==> config.mk <==
export PLATFORM = ihp-sg13g2
export DESIGN_NAME = atm_session_ctrl_flat
export DESIGN_NICKNAME = d
export VERILOG_FILES = /design/src/rtl/atm_session_ctrl_if.sv /design/src/rtl/atm_session_ctrl.sv /design/src/flat_wrapper.sv
export SDC_FILE = /design/constraint.sdc
export NUM_CORES = 1
export LEC_CHECK = 0
export ABC_CLOCK_PERIOD_IN_PS = 3250
export BUFFER_PORTS_ARGS = -buffer_cell sg13g2_buf_2
export CORE_MARGIN = 20
export CORE_UTILIZATION = 45
export CTS_CLUSTER_DIAMETER = 30
export DETAILED_ROUTE_END_ITERATION = 8
export PLACE_DENSITY = 0.77
export SYNTH_ARGS = -nofsm -noshare
export SYNTH_HDL_FRONTEND = slang
export SYNTH_SLANG_ARGS = --single-unit
==> constraint.sdc <==
create_clock -name clk -period 3.25 [get_ports clk]
set_input_delay 0.65 -clock clk [delete_from_list [all_inputs] [get_ports clk]]
set_output_delay 0.65 -clock clk [all_outputs]
set_load 0.05 [all_outputs]
==> src/rtl/atm_session_ctrl_if.sv <==
// Bus between the keypad/card-reader front end, the account store and the
// ATM session controller. The front end drives the master side and the
// controller sits on the slave side.
interface atm_session_ctrl_if #(
    parameter int PIN_W = 14,
    parameter int AMT_W = 32
);
    logic             card_in;
    logic             enter;
    logic [PIN_W-1:0] code;
    logic [PIN_W-1:0] exp_pin;
    logic [AMT_W-1:0] amount;
    logic [AMT_W-1:0] balance_in;

    logic [3:0]       msg;
    logic [2:0]       tries_left;
    logic             cash_valid;
    logic [AMT_W-1:0] cash_amt;
    logic             balance_wr;
    logic [AMT_W-1:0] balance_out;
    logic             eject_card;
    logic             retain_card;

    modport master (
        output card_in, enter, code, exp_pin, amount, balance_in,
        input  msg, tries_left, cash_valid, cash_amt, balance_wr,
               balance_out, eject_card, retain_card
    );

    modport slave (
        input  card_in, enter, code, exp_pin, amount, balance_in,
        output msg, tries_left, cash_valid, cash_amt, balance_wr,
               balance_out, eject_card, retain_card
    );
endinterface

==> src/rtl/atm_session_ctrl.sv <==
// ATM session controller: card insertion, PIN entry with retry limit and
// card retention, a menu loop for withdrawals and balance queries, an
// inactivity timeout and a balance write-back strobe.
// Optional per-session withdrawal cap: define ATM_SESSION_LIMIT_EN.
module atm_session_ctrl #(
    parameter int PIN_W         = 14,
    parameter int AMT_W         = 32,
    parameter int MAX_TRIES     = 3,
    parameter int TIMEOUT_CYC   = 1024,
    parameter int SESSION_LIMIT = 1000
) (
    input logic               clk,
    input logic               rst,
    atm_session_ctrl_if.slave bus
);
    // Counter only has to reach TIMEOUT_CYC-1; expiry moves to EXIT
    localparam int                CNT_W      = $clog2(TIMEOUT_CYC);
    localparam logic [CNT_W-1:0]  CNT_LAST   = CNT_W'(TIMEOUT_CYC - 1);
    localparam logic [2:0]        TRIES_INIT = 3'(MAX_TRIES);

    // Encodings equal the display codes, so msg is the state register itself
    typedef enum logic [3:0] {
        S_IDLE      = 4'd0,
        S_CHECK_PIN = 4'd1,
        S_INVALID   = 4'd2,
        S_MENU      = 4'd3,
        S_AMOUNT    = 4'd4,
        S_QUERY     = 4'd5,
        S_NO_FUNDS  = 4'd6,
        S_DISPENSE  = 4'd7,
        S_EXIT      = 4'd8,
        S_RETAIN    = 4'd9
    } state_t;

    state_t           state_q, state_n;
    logic [2:0]       tries_q, tries_n;
    logic [CNT_W-1:0] cnt_q, cnt_n;
    logic             cash_valid_q, cash_valid_n;
    logic [AMT_W-1:0] cash_amt_q, cash_amt_n;
    logic             bal_wr_q, bal_wr_n;
    logic [AMT_W-1:0] bal_out_q, bal_out_n;
    logic             eject_q, retain_q;
    logic             timed;
    logic             expired;
    logic             limit_hit;

`ifdef ATM_SESSION_LIMIT_EN
    localparam int SUM_W = AMT_W + 2;

    logic [AMT_W:0]   sess_acc_q;
    logic [SUM_W-1:0] sess_sum;

    // Would this request push the session total past the cap
    always_comb begin
        sess_sum  = {1'b0, sess_acc_q} + {2'b00, bus.amount};
        limit_hit = (sess_sum > SUM_W'(SESSION_LIMIT));
    end

    // Session total: cleared between cards, grows by each dispensed amount
    always_ff @(posedge clk) begin
        if (rst) begin
            sess_acc_q <= '0;
        end else if (state_q == S_IDLE) begin
            sess_acc_q <= '0;
        end else if (state_q == S_DISPENSE) begin
            sess_acc_q <= sess_acc_q + {1'b0, cash_amt_q};
        end
    end
`else
    assign limit_hit = 1'b0;
`endif

    // Inactivity timer runs only in states that wait for the customer
    always_comb begin
        timed   = (state_q == S_CHECK_PIN) || (state_q == S_MENU) ||
                  (state_q == S_AMOUNT)    || (state_q == S_QUERY);
        expired = timed && !bus.enter && (cnt_q == CNT_LAST);
    end

    // Next state plus next values of every registered output
    always_comb begin
        state_n      = state_q;
        tries_n      = tries_q;
        cash_valid_n = 1'b0;
        cash_amt_n   = cash_amt_q;
        bal_wr_n     = 1'b0;
        bal_out_n    = bal_out_q;
        cnt_n        = '0;

        if (!bus.card_in && state_q != S_RETAIN) begin
            state_n = S_IDLE;
        end else begin
            case (state_q)
                S_IDLE: begin
                    state_n = S_CHECK_PIN;
                    tries_n = TRIES_INIT;
                end
                S_CHECK_PIN: begin
                    if (bus.enter) begin
                        if (bus.code == bus.exp_pin) begin
                            state_n = S_MENU;
                        end else begin
                            tries_n = tries_q - 3'd1;
                            if (tries_q == 3'd1) begin
                                state_n = S_RETAIN;
                            end
                        end
                    end else if (expired) begin
                        state_n = S_EXIT;
                    end
                end
                S_MENU: begin
                    if (bus.enter) begin
                        if (bus.code == PIN_W'(1)) begin
                            state_n = S_AMOUNT;
                        end else if (bus.code == PIN_W'(2)) begin
                            state_n   = S_QUERY;
                            bal_out_n = bus.balance_in;
                        end else if (bus.code == PIN_W'(3)) begin
                            state_n = S_EXIT;
                        end else begin
                            state_n = S_INVALID;
                        end
                    end else if (expired) begin
                        state_n = S_EXIT;
                    end
                end
                S_AMOUNT: begin
                    if (bus.enter) begin
                        if (bus.amount == '0) begin
                            state_n = S_INVALID;
                        end else if (limit_hit) begin
                            state_n = S_NO_FUNDS;
                        end else if (bus.amount > bus.balance_in) begin
                            state_n = S_NO_FUNDS;
                        end else begin
                            state_n      = S_DISPENSE;
                            cash_valid_n = 1'b1;
                            cash_amt_n   = bus.amount;
                            bal_wr_n     = 1'b1;
                            bal_out_n    = bus.balance_in - bus.amount;
                        end
                    end else if (expired) begin
                        state_n = S_EXIT;
                    end
                end
                S_QUERY: begin
                    bal_out_n = bus.balance_in;
                    if (bus.enter) begin
                        state_n = S_MENU;
                    end else if (expired) begin
                        state_n = S_EXIT;
                    end
                end
                S_INVALID, S_NO_FUNDS, S_DISPENSE: begin
                    state_n = S_MENU;
                end
                S_EXIT: begin
                    state_n = S_EXIT;
                end
                S_RETAIN: begin
                    state_n = S_IDLE;
                end
                default: begin
                    state_n = S_IDLE;
                end
            endcase
        end

        if (timed && !bus.enter && state_n == state_q) begin
            cnt_n = cnt_q + 1'b1;
        end
    end

    // State, timer and output registers
    always_ff @(posedge clk) begin
        if (rst) begin
            state_q      <= S_IDLE;
            tries_q      <= TRIES_INIT;
            cnt_q        <= '0;
            cash_valid_q <= 1'b0;
            cash_amt_q   <= '0;
            bal_wr_q     <= 1'b0;
            bal_out_q    <= '0;
            eject_q      <= 1'b0;
            retain_q     <= 1'b0;
        end else begin
            state_q      <= state_n;
            tries_q      <= tries_n;
            cnt_q        <= cnt_n;
            cash_valid_q <= cash_valid_n;
            cash_amt_q   <= cash_amt_n;
            bal_wr_q     <= bal_wr_n;
            bal_out_q    <= bal_out_n;
            eject_q      <= (state_n == S_EXIT);
            retain_q     <= (state_n == S_RETAIN);
        end
    end

    assign bus.msg         = state_q;
    assign bus.tries_left  = tries_q;
    assign bus.cash_valid  = cash_valid_q;
    assign bus.cash_amt    = cash_amt_q;
    assign bus.balance_wr  = bal_wr_q;
    assign bus.balance_out = bal_out_q;
    assign bus.eject_card  = eject_q;
    assign bus.retain_card = retain_q;
endmodule

==> src/flat_wrapper.sv <==
// flat-port wrapper written by rule: the top's interface ports become plain ports
module atm_session_ctrl_flat 
#(
    parameter int PIN_W         = 14,
    parameter int AMT_W         = 32,
    parameter int MAX_TRIES     = 3,
    parameter int TIMEOUT_CYC   = 1024,
    parameter int SESSION_LIMIT = 1000
)
  (clk, rst, bus_card_in, bus_enter, bus_code, bus_exp_pin, bus_amount, bus_balance_in, bus_msg, bus_tries_left, bus_cash_valid, bus_cash_amt, bus_balance_wr, bus_balance_out, bus_eject_card, bus_retain_card);
  atm_session_ctrl_if #(.PIN_W(PIN_W), .AMT_W(AMT_W)) bus_i ();
  input logic clk;
  input logic rst;
  input wire logic [$bits(bus_i.card_in)-1:0] bus_card_in;
  input wire logic [$bits(bus_i.enter)-1:0] bus_enter;
  input wire logic [$bits(bus_i.code)-1:0] bus_code;
  input wire logic [$bits(bus_i.exp_pin)-1:0] bus_exp_pin;
  input wire logic [$bits(bus_i.amount)-1:0] bus_amount;
  input wire logic [$bits(bus_i.balance_in)-1:0] bus_balance_in;
  output wire logic [$bits(bus_i.msg)-1:0] bus_msg;
  output wire logic [$bits(bus_i.tries_left)-1:0] bus_tries_left;
  output wire logic [$bits(bus_i.cash_valid)-1:0] bus_cash_valid;
  output wire logic [$bits(bus_i.cash_amt)-1:0] bus_cash_amt;
  output wire logic [$bits(bus_i.balance_wr)-1:0] bus_balance_wr;
  output wire logic [$bits(bus_i.balance_out)-1:0] bus_balance_out;
  output wire logic [$bits(bus_i.eject_card)-1:0] bus_eject_card;
  output wire logic [$bits(bus_i.retain_card)-1:0] bus_retain_card;
  assign bus_i.card_in = bus_card_in;
  assign bus_i.enter = bus_enter;
  assign bus_i.code = bus_code;
  assign bus_i.exp_pin = bus_exp_pin;
  assign bus_i.amount = bus_amount;
  assign bus_i.balance_in = bus_balance_in;
  assign bus_msg = bus_i.msg;
  assign bus_tries_left = bus_i.tries_left;
  assign bus_cash_valid = bus_i.cash_valid;
  assign bus_cash_amt = bus_i.cash_amt;
  assign bus_balance_wr = bus_i.balance_wr;
  assign bus_balance_out = bus_i.balance_out;
  assign bus_eject_card = bus_i.eject_card;
  assign bus_retain_card = bus_i.retain_card;
  atm_session_ctrl #(.PIN_W(PIN_W), .AMT_W(AMT_W), .MAX_TRIES(MAX_TRIES), .TIMEOUT_CYC(TIMEOUT_CYC), .SESSION_LIMIT(SESSION_LIMIT)) u_core (.clk(clk), .rst(rst), .bus(bus_i));
endmodule
==> results of run 1 <==
-- synthesized netlist by cell type (5+ instances only) --
master / n / area, µm²
nor2_1: 113 / 820.1
dfrbpq_1: 84 / 4115
nand2_1: 60 / 435.5
o21ai_1: 53 / 480.8
a21oi_1: 50 / 453.6
xnor2_1: 49 / 711.2
buf_1: 41 / 297.6
nor3_1: 41 / 372.0
inv_1: 40 / 217.7
nor2b_1: 36 / 326.6
nand2b_1: 33 / 299.4
nand3_1: 28 / 254.0
xor2_1: 27 / 391.9
and2_1: 24 / 217.7
nor4_1: 23 / 250.4
or2_1: 22 / 199.6
mux2_1: 18 / 326.6
a21oi_2: 15 / 217.7
a221oi_1: 14 / 203.2
nand4_1: 12 / 130.6
and4_1: 11 / 159.7
nand2_2: 10 / 108.9
a21o_1: 9 / 114.3
buf_4: 9 / 130.6
a22oi_1: 8 / 86.79
and3_1: 8 / 101.6
buf_2: 7 / 63.50
buf_8: 6 / 141.5
nand3b_1: 6 / 76.20
or3_1: 6 / 76.20
or4_1: 5 / 72.58
-- area by class of cell --
type	count	area share, %
multi-input cells	693	48.00
flip-flops and latches	84	27.88
repair buffers	218	13.00
clock buffers	17	5.076
tie cells	84	4.130
inverters	40	1.475
clock inverters	12	0.4425
-- how the worst max path moves through the flow --
stage	startpoint	end	slack, ns	cells after the start
4_1_cts	bus_amount[0]	u_core.bus.cash_amt[18]	0.52	16
5_1_grt	bus_amount[11]	u_core.bus.balance_out[14]	0.31	15
2_1_floorplan	bus_balance_in[8]	u_core.bus.balance_out[29]	0.67	15
3_3_place_gp	bus_amount[11]	u_core.bus.balance_out[8]	0.29	15
6_report	bus_amount[0]	u_core.bus.cash_amt[18]	0.45	16
3_5_place_dp	bus_amount[0]	u_core.bus.balance_out[29]	0.22	13
-- metal layers --
layer / routed length, µm / vias to the layer above / part of all wire, % / GRT usage, %
Metal5: 0 / - / 0 / 0
Metal4: 1185 / 0 / 4.0 / 0.1791
Metal3: 14240 / 212 / 48 / 15.99
Metal2: 14380 / 2992 / 48 / 21.39
Metal1: - / 3483 / - / -
-- state kept, by name (all words and copies together) (netlist names) --
register	flops
u_core.bus.retain_card	1
u_core.bus.tries_left	3
u_core.cnt_q	10
u_core.bus.cash_amt	32
u_core.bus.balance_out	32
u_core.bus.msg	4
u_core.bus.eject_card	1
u_core.bus.cash_valid	1
-- cells by family (layout without fill, tap and decap cells) --
| kind of cell | after synthesis | after routing | share of synthesized area (%) |
|---|---|---|---|
| and+or+nand+nor | 450 | 450 | 33.61 |
| AOI/OAI and AO/OA | 149 | 149 | 12.76 |
| buffers and inverters | 106 | 287 | 8.094 |
| DFF | 84 | 84 | 33.75 |
| xor gates and xnor gates | 76 | 76 | 9.046 |
| muxes | 18 | 18 | 2.678 |
| other | 1 | 84 | 0.05952 |
-- per-stage QoR --
stage	hold WS, ns	utilization, %	cells	area (µm²)
global placement	0.2858	53.52	1119	13950
detailed placement	0.2944	53.52	1119	13950
global route	0.3146	56.64	1148	14760
floorplan	0.2695	-	967	12800
CTS	0.3026	56.64	1148	14760
finish	0.2997	56.64	1148	14760
-- worst reg2reg max path, delay by kind of cell (launching register included) --
kind            cells  stage delay [ns]
simple gates        7             1.19
compound gates      4             0.55
flops               1             0.21
buf+inv             1             0.19
-- power by group --
part / total [µW] / switching, µW / internal, µW
registers: 1400 / 1.94 / 1400
clock network: 1100 / 351 / 748
logic: 322 / 193 / 129
total: 2820 / 546 / 2280
==> results.yml, run 1 <==
worst_setup_path:
  cp-start-kind: "input pin"
  ff2ff_setup_slack_ns: 1.00
  required_ns: 3.42
  slowest_stage: "a221oi_1"
  arrival_ns: 2.97
  crit_path_end_kind: "flip-flop"
  cpPeakStageDelay_ns: 0.33
  crit_chain: "buf_2 > nor2b_2 > a21oi_2 > a221oi_1 > nor3_1 > o21ai_1 > a21o_1 > nand3_1 > a221oi_1 > nor3_2 > o21ai_1 > buf_8 > buf_2 > buf_2 > or2_1 > a21oi_2"
  cp_common_cell: "buf_2"
  path_max_fanout: 8
  r2r_start: "u_core.cnt_q[0]"
  r2r-end: "u_core.cnt_q[6]"
  cp_num_buf_inv: 4
  crit_family: "compound AO/OA/AOI/OAI gates"
  r2r_cells: 12
  critical_path_class: "in2reg"
yosys:
  syn_inst: 884
  postSynthAreaPerCell_um2: 13.79
  yosys_warnings: 1
  synth_seq_cells: 84
  syn_area_um2: 12190
  synth.distinct_cells: 39
  yosysSeqAreaShare_pct: 33.75
  synthFlopType: "dfrbpq_1"
final_layout:
  layout-drive-gt1-share_pct: 20.21
  area_delta_synth_final_pct: 21.05
  layout_commonest_cell: "buf_2"
  nFillCells: 1511
  nets: 1234
  most-common-layout-cells: "buf_2 (177), nor2_1 (113), dfrbpq_1 (84), tiehi (84), nand2_1 (60)"
  diodes: 0
  register_area_um2: 4115
  multiInputGateArea_um2: 7085
die:
  coreArea_um2: 26060
  die_height_um: 204.6
  die_w_um: 204.6
  nWellTaps: 0
  fp.dieArea_um2: 41870
  fp-row-count: 42
  start_util_pct: 46.79
  ios: 171
global_route:
  grt_pass1_vias: 6734
  antenna_found_initial: 0
  gr-total-overflow: 0
  grt_pass1_wl_um: 43880
  grt_max_degree: 17
  grt_use_total_pct: 9.249
power:
  leakage_uw: 0.7769
  total_power_uw: 2823
  ir_worst_vdd_mv: 7.742
  powerDensity_nw_per_um2: 191.3
routing:
  drc: 0
  drtIter0Drc: 353
  wl_um: 29810
  wl_per_cell_um: 25.97
  drt-pass1-iter-count: 5
  ant_nets: 0
  vias: 6687
  vias_per_cell: 5.825
cts:
  clk_pin_slew_ns: 0.03
  postCtsHoldBufs: 0
  cts_buffers: 17
  cts_setup_buffers: 0
  clk_latency_ns: 0.30
  cts_max_level: 4
  cts.repair.resized: 0
  clock_path_buffers: 2
  clock-sinks: 84
  cts_root_buf: "buf_8"
  cts_tree: "done"
worst_hold_path:
  hold_path_depth: 2
  hp-start: "u_core.bus.cash_amt[17]"
  hold_class: "reg2reg"
  whs_endpoint: "u_core.bus.cash_amt[17]"
timing:
  clock_skew_ns: 0.005192
  drv_fanout: 1
  fin_ws_ns: 0.4549
  grt_setup_unrepaired: "false"
  relSlewSlack_pct: 84.62
  slew_violations: 0
  tightestPinTransition_ns: 0.3857
  setup_tns_ns: 0
  timing.fmax_ghz: 0.3578
  period_minus_slack_ns: 2.795
  post-route-period-util_pct: 86.00
  hold_violations: 0
  finalSetupViolCount: 0
place:
  globalplace.congestion: 0.5185
  dp_hpwl_um: 24910
  post-place-ws_ns: 0.2153
  port_buffers: 170
status:
  status: "complete, but fails checks"
  violations: "fanout limit"
run:
  maxCapViolations: 0
Note: power is estimated with default switching activity, not from simulation.
==> run 2: changes to the inputs <==
Settings changed: CORE_UTILIZATION 45 to 57, PLACE_DENSITY 0.77 to 0.92.
==> run 2 against run 1 <==
  * The run still ends with fanout limit unresolved
  * Core utilization increased by 16 points
  * Die area fell by 17%
  * Combinational power hardly changed
  * Count of clock-buffer cells in the layout unchanged
  * Critical path type unchanged
  * Largest power group unchanged
==> results.yml, run 2 (synthesis results as in run 1) <==
timing:
  post-route-period-util_pct: 88.19
  clock_skew_ns: 0.003056
  setup_tns_ns: 0
  slew_violations: 0
  finalSetupViolCount: 0
  relSlewSlack_pct: 78.19
  hold_violations: 0
  drv_fanout: 1
  period_minus_slack_ns: 2.866
  grt_setup_unrepaired: "false"
  tightestPinTransition_ns: 0.5469
  hold_slack_ns: 0.2995
  timing.fmax_ghz: 0.3489
  fin_ws_ns: 0.3837
worst_setup_path:
  required_ns: 3.43
  path_max_fanout: 8
  crit_path_end_kind: "flip-flop"
  arrival_ns: 3.04
  r2r_cells: 12
  ff2ff_setup_slack_ns: 1.02
  cp-start-kind: "input pin"
  critical_path_class: "in2reg"
status:
  violations: "fanout limit"
  status: "complete, but fails checks"
routing:
  drtIter0Drc: 543
  wl_um: 30710
  wl_metal2_um: 14900
  vias_per_cell: 6.142
  ant_nets: 0
  wl_per_cell_um: 26.77
  drc: 0
  drt-pass1-iter-count: 5
  routed-wl-metal4_um: 2290
  vias: 7045
  dr_wl_metal3_um: 13490
final_layout:
  fin_cells: 1147
  nets: 1233
  fin_area_um2: 14760
  register_area_um2: 4115
  nFillCells: 970
  layout_commonest_cell: "buf_2"
  multiInputGateArea_um2: 7085
  diodes: 0
  layout-drive-gt1-share_pct: 19.70
  most-common-layout-cells: "buf_2 (170), nor2_1 (113), dfrbpq_1 (84), tiehi (84), nand2_1 (60)"
  area_delta_synth_final_pct: 21.02
global_route:
  antenna_found_initial: 0
  gr-total-overflow: 0
  grt_max_degree: 17
  grt_pass1_wl_um: 45870
  grt_use_total_pct: 11.80
  grt_pass1_vias: 6885
die:
  ios: 171
  start_util_pct: 59.75
  die_w_um: 186.3
  die_height_um: 186.3
  fp.dieArea_um2: 34690
  nWellTaps: 0
  coreArea_um2: 20410
  fp-row-count: 37
cts:
  cts_setup_buffers: 0
  clk_pin_slew_ns: 0.03
  cts_root_buf: "buf_8"
  cts_max_level: 4
  clock_path_buffers: 2
  cts.repair.resized: 0
  cts_tree: "done"
  postCtsHoldBufs: 0
  cts_buffers: 17
  clock-sinks: 84
  clk_latency_ns: 0.30
place:
  place_inst: 1118
  dp_hpwl_um: 24450
  globalplace.congestion: 0.5413
  place_area_um2: 13940
  post-place-ws_ns: 0.2041
  port_buffers: 170
power:
  powerDensity_nw_per_um2: 191.6
  ir_worst_vdd_mv: 3.044
  leakage_uw: 0.4419
worst_hold_path:
  hold_path_depth: 2
  hold_class: "reg2reg"
run:
  maxCapViolations: 0
run 2: final cells by class:
cell class	instances	area share [%]
Multi-Input combinational cell	693	48.01
Sequential cell	84	27.88
Timing Repair Buffer	217	12.98
Clock buffer	17	5.077
Tie cell	84	4.131
Inverter	40	1.475
Clock inverter	12	0.4426
run 2: metal layers:
layer / track usage (%) / vias to the layer above / share of wire [%]
Metal5: 0 / - / 0.094
Metal4: 0.3265 / 6 / 7.5
Metal3: 18.53 / 364 / 44
Metal2: 29.61 / 3185 / 49
Metal1: - / 3490 / -
run 2: path summary, 6_finish.rpt:
| path | to | start |
|---|---|---|
| worst min register to register | u_core.bus.cash_amt[4] | u_core.bus.cash_amt[4] |
| worst max register to register | u_core.cnt_q[7] | u_core.cnt_q[0] |
| worst min-delay path | u_core.bus.cash_amt[4] | u_core.bus.cash_amt[4] |
| worst max-delay path | u_core.bus.cash_amt[28] | bus_amount[11] |
run 2: critical path, cell delays in order:
cell,delay (ns)
buf_2,0.08
nor2b_1,0.20
a221oi_1,0.11
o21ai_1,0.15
nand2_1,0.10
a21o_1,0.14
a21oi_2,0.13
nand3_1,0.15
a221oi_1,0.35
nor3_2,0.14
o21ai_1,0.21
buf_8,0.15
buf_1,0.18
mux2_1,0.22
and2_1,0.09
run 2: stage by stage:
step | utilization (%) | total power (µW)
CTS | 72.32 | 2827
global route | 72.32 | 2910
global placement | 68.32 | 1717
finish | 72.32 | 2828
floorplan | - | 1635
detailed placement | 68.32 | 1724
run 2: power by group:
group	total, µW	switching (µW)	internal [µW]
logic	325	196	128
registers	1400	2.12	1400
clock network	1100	354	747
total	2830	553	2280
